## src/rtl/serializer.sv

```systemverilog
// Parallel-to-serial stage: shifts a variable-length word out MSB-first, one bit per clock.
// A one-word holding register keeps consecutive words back-to-back with no idle cycle.
module serializer #(
  parameter int unsigned DATA_W  = 16,
  parameter int unsigned MOD_W   = $clog2(DATA_W),
  parameter int unsigned MIN_LEN = 3
) (
  input  logic              clk_i,
  input  logic              arst_n_i,
  input  logic [DATA_W-1:0] data_i,
  input  logic [MOD_W-1:0]  data_mod_i,
  input  logic              data_val_i,
  output logic              ser_data_o,
  output logic              ser_data_val_o,
  output logic              busy_o
);

  localparam logic [0:0] ST_IDLE  = 1'b0;
  localparam logic [0:0] ST_SHIFT = 1'b1;

  localparam logic [MOD_W:0] LEN_FULL = (MOD_W + 1)'(DATA_W);
  localparam logic [MOD_W:0] LEN_MIN  = (MOD_W + 1)'(MIN_LEN);

  logic [0:0]        r_state;
  logic [DATA_W-1:0] r_shift;
  logic [MOD_W:0]    r_cnt;
  logic [DATA_W-1:0] r_hold_data;
  logic [MOD_W:0]    r_hold_len;
  logic              r_hold_full;

  logic [0:0]        w_state_nxt;
  logic [DATA_W-1:0] w_shift_nxt;
  logic [MOD_W:0]    w_cnt_nxt;
  logic [DATA_W-1:0] w_hold_data_nxt;
  logic [MOD_W:0]    w_hold_len_nxt;
  logic              w_hold_full_nxt;

  logic [MOD_W:0]    w_len;
  logic              w_accept;
  logic              w_last;

  // A length field of zero encodes a full-width word.
  assign w_len    = (data_mod_i == '0) ? LEN_FULL : {1'b0, data_mod_i};
  assign w_accept = data_val_i & ~r_hold_full & (w_len >= LEN_MIN);
  assign w_last   = (r_cnt == (MOD_W + 1)'(1));

  always_comb begin
    w_state_nxt     = r_state;
    w_shift_nxt     = r_shift;
    w_cnt_nxt       = r_cnt;
    w_hold_data_nxt = r_hold_data;
    w_hold_len_nxt  = r_hold_len;
    w_hold_full_nxt = r_hold_full;

    case (r_state)
      ST_IDLE: begin
        if (w_accept) begin
          w_state_nxt = ST_SHIFT;
          w_shift_nxt = data_i;
          w_cnt_nxt   = w_len;
        end
      end
      ST_SHIFT: begin
        if (w_last) begin
          // Held word takes priority; busy_o blocks new input while it is full.
          if (r_hold_full) begin
            w_shift_nxt     = r_hold_data;
            w_cnt_nxt       = r_hold_len;
            w_hold_full_nxt = 1'b0;
          end else if (w_accept) begin
            w_shift_nxt = data_i;
            w_cnt_nxt   = w_len;
          end else begin
            w_state_nxt = ST_IDLE;
            w_cnt_nxt   = '0;
          end
        end else begin
          w_shift_nxt = {r_shift[DATA_W-2:0], 1'b0};
          w_cnt_nxt   = r_cnt - 1'b1;
          if (w_accept) begin
            w_hold_data_nxt = data_i;
            w_hold_len_nxt  = w_len;
            w_hold_full_nxt = 1'b1;
          end
        end
      end
      default: begin
        w_state_nxt = ST_IDLE;
      end
    endcase
  end

  always_ff @(posedge clk_i or negedge arst_n_i) begin
    if (!arst_n_i) begin
      r_state     <= ST_IDLE;
      r_shift     <= '0;
      r_cnt       <= '0;
      r_hold_data <= '0;
      r_hold_len  <= '0;
      r_hold_full <= 1'b0;
    end else begin
      r_state     <= w_state_nxt;
      r_shift     <= w_shift_nxt;
      r_cnt       <= w_cnt_nxt;
      r_hold_data <= w_hold_data_nxt;
      r_hold_len  <= w_hold_len_nxt;
      r_hold_full <= w_hold_full_nxt;
    end
  end

  assign ser_data_val_o = (r_state == ST_SHIFT);
  assign ser_data_o     = ser_data_val_o & r_shift[DATA_W-1];
  assign busy_o         = r_hold_full;

endmodule
```

## config.mk

```make
export PLATFORM = asap7
export DESIGN_NAME = serializer
export DESIGN_NICKNAME = d
export VERILOG_FILES = /design/src/rtl/serializer.sv
export SDC_FILE = /design/constraint.sdc
export NUM_CORES = 1
export LEC_CHECK = 0
export BUFFER_PORTS_ARGS = -buffer_cell BUFx2_ASAP7_75t_R
export CAP_MARGIN = 10
export CORE_MARGIN = 2
export CORE_UTILIZATION = 59
export CORNER = WC
export DETAILED_ROUTE_END_ITERATION = 16
export PLACE_DENSITY = 0.81
export SKIP_CTS_REPAIR_TIMING = 1
export SYNTH_ARGS = -nofsm -noshare
export SYNTH_HDL_FRONTEND = slang
export SYNTH_SLANG_ARGS = --single-unit
```

## constraint.sdc

```tcl
# times in ps, capacitances in fF
create_clock -name clk_i -period 480 [get_ports clk_i]
set_clock_uncertainty 10 [all_clocks]
set_input_delay 24 -clock clk_i [delete_from_list [all_inputs] [get_ports clk_i]]
set_output_delay 24 -clock clk_i [all_outputs]
set_load 0.5 [all_outputs]
```

======== Word-level counts from Yosys, hierarchy flattened ========
Cells that the tools add are included.
cells by class
  equality and inequality tests ........... 2
  reduce and logical (&&, ||, !) cells .... 4
  magnitude comparators ................... 1
  muxes and demuxes ....................... 16
  bitwise gates (word level) .............. 6
  add/subtract/negate cells ............... 1
operator list
  cell                                                                    number
  16-bit two-way mux                                                      3
  16-bit case mux with 2 select lines                                     1
  5-bit two-way mux                                                       5
  5-bit case mux with 2 select lines                                      1
  5-bit by 1-bit equality test with 1-bit output (second input constant)  1
  5-bit by 2-bit >= comparator with 1-bit output (second input constant)  1
  1-bit two-way mux                                                       5
  5-bit by 1-bit subtractor with 5-bit output (second input constant)     1
  4-bit zero test                                                         1
  1-bit AND                                                               3
  1-bit NOT                                                               3
  3-bit AND reduction                                                     1
  2-bit inequality test (second input constant)                           1
  1-bit case mux with 2 select lines                                      1
  2-bit AND reduction                                                     1
  2-bit nonzero test                                                      1
storage, ports and cells
  output and inout port bits .............. 3
  bits of input ports ..................... 23
  word-level logic and storage cells ...... 36
  bits in registers ....................... 44

======== Depth between registers and ports, before layout ========
Gate-level depths: netlist (run 1).
  depth in word-level cells ............... 8
  depth in mapped cells ................... 8

======== Least setup slack after synthesis (run 1) ========
Ideal clock, no wire load.
  path kind ............................... register to register
  from .................................... register r_cnt[2]
  to ...................................... register r_shift[10]
  path buffers ............................ 2
  period minus slack after synthesis ...... 387.4 ps
  arrival ................................. 342.5 ps
  slack ................................... 92.6 ps
  cell stages (with the launch flop) ...... 6
  cells stage by stage .................... DFFASRHQNx1 -> NAND3x1 -> OA31x2 -> BUFx2 -> BUFx2 -> AO222x2
on the way
  longest elaborated chain between the ends .. 3
RTL lines
  element                                         RTL line  text
  from (decl)                                     26        logic [MOD_W:0] r_cnt;
  from (signal assigned)                          104       r_cnt <= w_cnt_nxt;
  5-bit by 1-bit equality test with 1-bit output  45        assign w_last = (r_cnt == (MOD_W + 1)'(1));
  16-bit two-way mux                              64        if (w_last) begin
  16-bit case mux with 2 select lines             55        case (r_state)
  named net w_shift_nxt[10]                       32        logic [DATA_W-1:0] w_shift_nxt;
  to (signal assigned)                            103       r_shift <= w_shift_nxt;
  to (decl)                                       25        logic [DATA_W-1:0] r_shift;
The timed path passes the listed nets, and every way through them passes these cells.
A chain may end at the register's enable or synchronous reset.

======== Worst setup path after layout (run 1) ========
  from .................................... register r_hold_full, in the netlist busy_o
  to ...................................... register r_hold_data[0]
on the way
  longest elaborated chain between the ends .. 4
RTL lines
  element                        RTL line  text
  from (decl)                    29        logic r_hold_full;
  from (signal assigned)         107       r_hold_full <= w_hold_full_nxt;
  1-bit NOT                      44        assign w_accept = data_val_i & ~r_hold_full & (w_len >= LEN_MIN);
  1-bit AND (2 in a row)         44
  3-bit AND reduction (no line)  --
  to (signal assigned)           105       r_hold_data <= w_hold_data_nxt;
  to (decl)                      27        logic [DATA_W-1:0] r_hold_data;
Every way passes these cells.

==> flow_summary.ini, run 1 <==
[routing]
drt_drc_violations_left = 0
drt-pass1-iter-count = 4
drtIter0Drc = 171
m4WireLength_um = 119
routed_wl_um = 812
routed-wl-m3_um = 419
wl_m2_um = 242
avgViaCountPerCell = 7.13
vias = 2938
drt-wirelength-per-cell_um = 1.97
detail-route-antenna-nets = 0

[worst_setup_path]
cp.arrival_ps = 475
r2r_slack_ps = 53
start_kind = flop
required_ps = 528
path_class = flop to flop
crit_path_cell_trace = AND2x4 -> OA21x2 -> NAND2x1 -> BUFx2 -> OA21x2
cpMaxStageDelayCell = DFFASRHQNx1
r2r_cells = 5
path_buf_inv = 1
cp_common_cell = OA21x2
regToRegStartpoint = busy_o$_DFFE_PN0P_
reg2reg_to = r_hold_data[0]$_DFFE_PN0P_
cp_max_fo = 21
max_stage_delay_ps = 108
cpLargestDelayFamily = compound AO/OA/AOI/OAI gates
cp-end-kind = flop

[grt]
grt-busiest-layer = M3
grtUsagem2_pct = 13.9
grt_pass1_vias = 2413
grt-ovfl-total = 0
track_usage_pct = 6.63
grt_use_m4_pct = 1.98
grt_pass1_wl_um = 1190
grt_max_degree = 37
gr-usage-m3_pct = 14.1

[clock_network]
root_buffer = BUFx2
clk_pin_slew_ps = 60
htreeDepth = 2
clkSinkCount = 44
clock_latency_ps = 82
cts_tree = built
cts_buffers = 5
cts_buffer_depth = 2

[layout]
nFillCells = 317
area_growth_pct = 20.3
diodes = 0
mostFrequentLayoutCell = BUFx2
drive_gt1_share_pct = 36.0
final_core_util_pct = 75.2
final_nets = 379
layout_common_cells = 76 x BUFx2, 44 x DFFASRHQNx1, 44 x TIEHIx1

[floorplan]
io_pins = 26
rows = 28
fp.dieW_um = 11.9
design.core.area_sq_um = 59.2
die-area_sq_um = 142
start_util_pct = 62.5
die_h_um = 11.9

[timing]
finalCritPeriodShare_pct = 89.0
rsz0062_at_grt = false
finalSetupViolations = 0
period_needed_ps = 427
worst_pin_slew_ps = 252
slew_headroom_pct = 21.2
slew_violations = 0
clock.fmax_ghz = 2.34
hold_viol_final = 0
tns_ps = 0

[power_and_ir_drop]
leakage_nw = 496
peakVddDrop_mv = 1.25
powerDensity_nw_per_um2 = 2510

[synthesis]
yosysTopAreaCell = DFFASRHQNx1
yosysWarnings = 1
ys_seq_elements = 44
synth_top_cell_area_share_pct = 45.1
synth_area_leaders = DFFASRHQNx1 45%, AO21x1 7.1%, AND3x1 5.9%, INVx1 5.0%, AO222x2 4.7%
synth.yosys.seq_area_share_pct = 45.1
netlist_area_sq_um = 37.0
ys_types = 33
synth_area_per_cell_sq_um = 0.145
synthesis.instances = 255

[hold_path]
hold_start = data_mod_i[2]
holdPathEnd = r_hold_len[2]$_DFFE_PN0P_
hold_path_class = input pin to flop
min_delay_path_depth = 4

[placed_design]
portBuffers = 25
dp_hpwl_um = 544
place.gp.congestion = 0.573

[status]
outcome = finished, final reports clean

[job]
cap_viol_max_count = 0
==> report_power, final <==
part,total (W),switching (W),internal [W]
Combinational,0.0000139,0.00000793,0.00000560
Sequential,0.0000527,0,0.0000526
Clock,0.0000452,0.0000259,0.0000193
Total,0.000112,0.0000338,0.0000775
==> sequential cells by signal, indices dropped and copies added, names as in the netlist <==
register        count
r_hold_data        16
r_shift            16
r_cnt               5
r_hold_len          5
busy_o              1
ser_data_val_o      1
==> how the worst max path moves through the flow <==
stage                         startpoint                          to  slack [ps]  depth (start not counted)
floorplan           r_cnt[2]$_DFFE_PN0P_       r_shift[10]$_DFF_PN0_          93                          5
global placement           data_mod_i[3]        r_shift[6]$_DFF_PN0_          70                          5
detailed placement    busy_o$_DFFE_PN0P_  r_hold_data[0]$_DFFE_PN0P_          67                          5
CTS                   busy_o$_DFFE_PN0P_  r_hold_data[0]$_DFFE_PN0P_          61                          5
global route          busy_o$_DFFE_PN0P_  r_hold_data[0]$_DFFE_PN0P_          47                          5
finish                busy_o$_DFFE_PN0P_  r_hold_data[0]$_DFFE_PN0P_          53                          5
==> routing by layer <==
metal  vias up  share of wire, %
M1        1059                 -
M6           0                 0
M7           -                 0
M4          38                15
M2        1542                30
M5           0               3.8
M3         299                52
==> per-stage QoR <==
stage | std cells | power, W | area (sq um) | setup slack (ps) | hold slack, ps
floorplan | 298 | 0.0000590 | 38.9 | 92.6 | -14.2
global placement | 368 | 0.0000642 | 41.1 | 69.9 | 56.2
detailed placement | 368 | 0.0000642 | 41.1 | 67.3 | 57.5
CTS | 375 | 0.000107 | 41.8 | 61.3 | -42.7
global route | 412 | 0.000115 | 44.5 | 46.7 | 2.48
finish | 412 | 0.000112 | 44.5 | 52.8 | 4.46
==> layout make-up <==
| class | instances | area, sq um | share of cell area [%] |
|---|---|---|---|
| well taps | 56 | 1.63 | 3.67 |
| flip-flops and latches | 44 | 16.7 | 37.5 |
| repair buffers | 73 | 5.38 | 12.1 |
| inverters | 42 | 1.84 | 4.13 |
| clock buffers | 7 | 0.714 | 1.61 |
| tie cells | 44 | 1.92 | 4.33 |
| multi-input cells | 146 | 16.3 | 36.7 |
==> logic make-up (layout without fill, tap and decap cells) <==
logic type	after synthesis	count (layout)	share of synthesized area (%)
AOI/OAI and AO/OA	93	93	30.5
xor gates and xnor gates	3	3	1.34
buffers and inverters	64	122	10.7
DFF	44	44	45.1
other	1	44	0.118
and+or+nand+nor	50	50	12.3
==> Yosys cell counts, drive strengths merged <==
library cell,number
DFFASRHQN,44
INV,42
AO21,30
AND3,25
BUF,22
OA211,15
AO222,10
OA21,9
AND2,6
AO221,5
AOI21,5
AOI22,4
NAND2,4
NOR2,4
OR3,4
AO22,3
AO32,3
AOI211,3
OR2,3
XNOR2,3
AND4,2
OA31,2
OAI22,2
AO31,1
NAND3,1
OAI21,1
OR4,1
TIEHI,1
==> worst reg2reg max path, stage by stage (launching register included) <==
cell and delay [ps]:
DFFASRHQNx1 108, AND2x4 53, OA21x2 53, NAND2x1 29, BUFx2 84, OA21x2 67
Power figures use the tool's default switching activity.
==> inputs of run 2 (changes only) <==
CAP_MARGIN = unset   (was 10)
PLACE_DENSITY = 0.88   (was 0.81)
==> run 2 against run 1 <==
  * Worst hold slack better by 1.5 ps
  * Final cell count is 0.97% higher
  * Sequential cell count stayed put
  * Power is 0.58% higher
  * Clock power hardly changed
  * Die area stayed put
  * Utilization is 0.37 points higher
  * Register-to-register slack worse by 8 ps
  * Global-route usage is 0.12 points lower
==> flow_summary.ini, run 2 (synthesis results as in run 1) <==
[clock_network]
cts_tree = built
root_buffer = BUFx2
clkSinkCount = 44
cts_buffer_depth = 2
clk_pin_slew_ps = 63
htreeDepth = 2
cts_buffers = 5
clock_latency_ps = 85

[hold_path]
holdPathEnd = r_hold_data[14]$_DFFE_PN0P_
min_delay_path_depth = 5
hold_path_class = input pin to flop
hold_start = data_i[14]

[timing]
finalCritPeriodShare_pct = 90.7
finalSetupViolations = 0
tns_ps = 0
rsz0062_at_grt = false
worst_pin_slew_ps = 255
hold_viol_final = 0
period_needed_ps = 436
clock.fmax_ghz = 2.30
slew_violations = 0
layout_setup_ws_ps = 44.5
slew_headroom_pct = 20.2

[grt]
grt-ovfl-total = 0
grt_pass1_vias = 2422
grt_pass1_wl_um = 1190
track_usage_pct = 6.51
grt_max_degree = 28

[worst_setup_path]
cpMaxStageDelayCell = DFFASRHQNx1
cp_common_cell = OA21x2
crit_path_cell_trace = AND2x4 -> OA21x2 -> NAND2x1 -> BUFx2 -> OA21x2
r2r_cells = 5
reg2reg_to = r_hold_data[0]$_DFFE_PN0P_
cp_max_fo = 21
start_kind = flop
max_stage_delay_ps = 112
required_ps = 528
cp-end-kind = flop
path_class = flop to flop
cp.arrival_ps = 484
regToRegStartpoint = busy_o$_DFFE_PN0P_
r2r_slack_ps = 44

[layout]
top_regs = r_hold_data: 16 flops, r_shift: 16 flops
area_growth_pct = 20.8
nFillCells = 316
final_area_sq_um = 44.7
final_nets = 382
drive_gt1_share_pct = 36.7
layout_common_cells = 78 x BUFx2, 44 x DFFASRHQNx1, 44 x TIEHIx1
final_core_util_pct = 75.5
mostFrequentLayoutCell = BUFx2
diodes = 0

[placed_design]
place_ws_ps = 61.4
portBuffers = 25
dp_hpwl_um = 554
place_area_sq_um = 41.1
place.gp.congestion = 0.572

[floorplan]
die_h_um = 11.9
start_util_pct = 62.5
design.core.area_sq_um = 59.2
rows = 28
die-area_sq_um = 142
io_pins = 26
fp.dieW_um = 11.9

[power_and_ir_drop]
power_w = 0.000112
p_seq_share_pct = 46.8
leakage_nw = 498
intPower_w = 0.0000754
combPwrFrac_pct = 12.6
clkPwrFrac_pct = 40.5
powerDensity_nw_per_um2 = 2510
peakVddDrop_mv = 1.09
swShare_pct = 32.5
p_switching_w = 0.0000366

[routing]
avgViaCountPerCell = 7.01
routed-wl-m3_um = 409
drt-pass1-iter-count = 4
drtIter0Drc = 180
m4WireLength_um = 102
drt_drc_violations_left = 0
drt-wirelength-per-cell_um = 1.92
vias = 2918
routed_wl_um = 798
wl_m2_um = 264
detail-route-antenna-nets = 0

[status]
outcome = finished, final reports clean

[job]
cap_viol_max_count = 0
## run 2: changes by cell type in the layout (fill, tap and decap cells not counted), sizes merged
cell  before  now
BUF       80   82
INV       42   44
## run 2: cell type report
class / instances / area [sq um] / share of cell area (%)
Multi-Input combinational cell: 146 / 16.3 / 36.5
Sequential cell: 44 / 16.7 / 37.3
Inverter: 42 / 1.84 / 4.11
Clock inverter: 2 / 0.160 / 0.359
Tie cell: 44 / 1.92 / 4.30
Timing Repair Buffer: 76 / 5.58 / 12.5
Clock buffer: 6 / 0.569 / 1.27
Tap cell: 56 / 1.63 / 3.65
## run 2: power by group through the flow
stage	logic (W)	registers, W	clock network, W
global placement	0.00000968	0.0000545	0
finish	0.0000142	0.0000527	0.0000455
detailed placement	0.00000974	0.0000545	0
global route	0.0000151	0.0000527	0.0000477
CTS	0.00000976	0.0000527	0.0000452
floorplan	0.00000444	0.0000546	0
## run 2: per-layer routing
| metal | up-vias | GRT usage, % | share of wire (%) |
|---|---|---|---|
| M7 | - | 0 | 0 |
| M6 | 0 | 0 | 0 |
| M5 | 0 | 1.59 | 2.8 |
| M4 | 28 | 1.75 | 13 |
| M3 | 260 | 13.2 | 51 |
| M2 | 1563 | 15.0 | 33 |
| M1 | 1067 | - | - |
## run 2: critical path, delay by kind of cell (launching register included)
family / cells / cell delay, ps
DFF: 1 / 112
AOI/OAI and AO/OA: 2 / 112
and+or+nand+nor: 2 / 85
buffers and inverters: 1 / 85
## run 2: worst max path at each step
stage                                   from                          end
floorplan               r_cnt[2]$_DFFE_PN0P_        r_shift[10]$_DFF_PN0_
global placement    ser_data_val_o$_DFF_PN0_         r_shift[0]$_DFF_PN0_
detailed placement      r_cnt[2]$_DFFE_PN0P_  r_hold_data[13]$_DFFE_PN0P_
CTS                       busy_o$_DFFE_PN0P_   r_hold_data[0]$_DFFE_PN0P_
global route              busy_o$_DFFE_PN0P_   r_hold_data[0]$_DFFE_PN0P_
finish                    busy_o$_DFFE_PN0P_   r_hold_data[0]$_DFFE_PN0P_
## run 2: through the flow
step	std cells	hold WS (ps)
2_1_floorplan	298	-14.2
3_3_place_gp	368	56.3
3_5_place_dp	368	57.7
4_1_cts	376	-45.9
5_1_grt	416	5.05
6_report	416	6.00
==> inputs of run 3 (changes only) <==
CORE_UTILIZATION = 23   (was 59)
PLACE_DENSITY = 0.47   (was 0.88)
==> run 3 against run 2 <==
  * Global-route usage shrank 2.7 points
  * Final cell count grew 7.2%
  * Clock power grew 13%
  * First-iteration DRC count shrank 53%
  * Worst hold slack lost 5.0 ps
  * Combinational power shrank 6%
  * Power grew 4.7%
  * Non-clock buffer count shrank 6
  * Critical path depth is the same
  * Via count shrank 2.3%
  * Critical path type unchanged
  * Critical endpoint unchanged
  * Largest cell class unchanged
  * Largest power group unchanged
  * Highest routed layer unchanged
==> flow_summary.ini, run 3 (synthesis results as in run 1) <==
[power_and_ir_drop]
clkPwrFrac_pct = 43.8
p_switching_w = 0.0000367
combPwrFrac_pct = 11.4
intPower_w = 0.0000805
swShare_pct = 31.2
p_seq_share_pct = 44.8
powerDensity_nw_per_um2 = 2580
leakage_nw = 505
peakVddDrop_mv = 1.09

[timing]
finalSetupViolations = 0
clock.fmax_ghz = 2.29
period_needed_ps = 436
tns_ps = 0
slew_violations = 0
worst_pin_slew_ps = 159
hold_viol_final = 0
layout_setup_ws_ps = 44.2
rsz0062_at_grt = false
slew_headroom_pct = 50.2
finalCritPeriodShare_pct = 90.8

[worst_setup_path]
start_kind = flop
path_buf_inv = 2
required_ps = 528
cp_max_fo = 13
cp.arrival_ps = 484
crit_path_cell_trace = INVx1 -> OA31x2 -> NAND2x1 -> BUFx2 -> OA21x2
max_stage_delay_ps = 120
cp-end-kind = flop
path_class = flop to flop
cpMaxStageDelayCell = DFFASRHQNx1
cpLargestDelayFamily = compound AO/OA/AOI/OAI gates

[placed_design]
place_ws_ps = 46.4
dp_hpwl_um = 640
place_area_sq_um = 42.5
place.gp.congestion = 0.515
portBuffers = 25
dp.cells = 407

[layout]
area_growth_pct = 23.2
fin_cells = 446
mostFrequentLayoutCell = BUFx2
top_regs = r_hold_data: 16 flops, r_shift: 16 flops
drive_gt1_share_pct = 35.6
final_core_util_pct = 29.2
final_area_sq_um = 45.6
layout_common_cells = 66 x BUFx2, 44 x DFFASRHQNx1, 44 x TIEHIx1
diodes = 0
final_nets = 376

[floorplan]
die_h_um = 16.7
io_pins = 26
fp.dieW_um = 16.7
rows = 46
die-area_sq_um = 278
design.core.area_sq_um = 156
start_util_pct = 23.7

[grt]
grt_pass1_wl_um = 1390
grt_pass1_vias = 2466
grt_max_degree = 33
grt-ovfl-total = 0
track_usage_pct = 3.84

[clock_network]
clock_latency_ps = 83
htreeDepth = 2
root_buffer = BUFx4
cts_tree = built
cts_buffers = 5
cts_buffer_depth = 2
clkSinkCount = 44
clk_pin_slew_ps = 41

[routing]
routed-wl-m3_um = 428
detail-route-antenna-nets = 0
drt-wirelength-per-cell_um = 2.04
routed_wl_um = 909
vias = 2851
drtIter0Drc = 85
m4WireLength_um = 67
avgViaCountPerCell = 6.39
wl_m2_um = 389
drt-pass1-iter-count = 4
drt_drc_violations_left = 0

[hold_path]
hold_path_class = input pin to flop

[status]
outcome = finished, final reports clean

[job]
cap_viol_max_count = 0
## run 3: cell types whose count changed in the layout (fill, tap and decap cells not counted)
| cell | change |
|---|---|
| BUFx6f | +2 |
| INVx3 | -1 |
| BUFx8 | +1 |
| BUFx2 | -12 |
| BUFx10 | -1 |
| BUFx4 | +5 |
## run 3: routing by layer
metal	vias to the layer above	share of wire (%)	global-route usage, %
M7	-	0	0
M6	0	0	0
M5	0	2.6	0.905
M4	24	7.4	1.25
M3	133	47	7.37
M2	1640	43	9.13
M1	1054	-	-
## run 3: worst paths after layout
path,slack (ps),endpoint,cells past startpoint,startpoint
max in group asynchronous,320,r_hold_data[9]$_DFFE_PN0P_,5,arst_n_i
worst min register to register,73,r_shift[7]$_DFF_PN0_,1,r_shift[6]$_DFF_PN0_
worst max register to register,44,r_hold_data[0]$_DFFE_PN0P_,5,ser_data_val_o$_DFF_PN0_
worst max-delay path,44,r_hold_data[0]$_DFFE_PN0P_,5,ser_data_val_o$_DFF_PN0_
worst min-delay path,1,r_hold_data[9]$_DFFE_PN0P_,4,data_i[9]
min in group asynchronous,18,r_hold_data[15]$_DFFE_PN0P_,4,arst_n_i
## run 3: metrics by stage
| step | power, W | hold slack, ps |
|---|---|---|
| finish | 0.000118 | 0.962 |
| global route | 0.000122 | 0.272 |
| CTS | 0.000115 | -38.4 |
| detailed placement | 0.0000647 | 58.1 |
| global placement | 0.0000647 | 57.2 |
| floorplan | 0.0000590 | -14.2 |
## run 3: cell type report
type	instances	area (sq um)
clock buffer	7	0.758
tap	92	2.68
sequential	44	16.7
fill	753	111
timing repair buffer	70	5.29
inverter	42	1.84
clock inverter	1	0.0875
tie	44	1.92
multi-input combinational	146	16.3
## run 3: tightest hold or removal path: stages
cell    delay [ps]
BUFx2           23
BUFx2           28
AND3x1          22
AO21x1          26
## run 3: power groups by stage
| stage | Combinational [W] | Clock (W) | Sequential [W] |
|---|---|---|---|
| final | 0.0000134 | 0.0000516 | 0.0000528 |
| after global placement | 0.0000101 | 0 | 0.0000545 |
| after floorplan | 0.00000444 | 0 | 0.0000546 |
| after global routing | 0.0000144 | 0.0000546 | 0.0000527 |
| after detailed placement | 0.0000101 | 0 | 0.0000545 |
| after CTS | 0.0000101 | 0.0000523 | 0.0000528 |
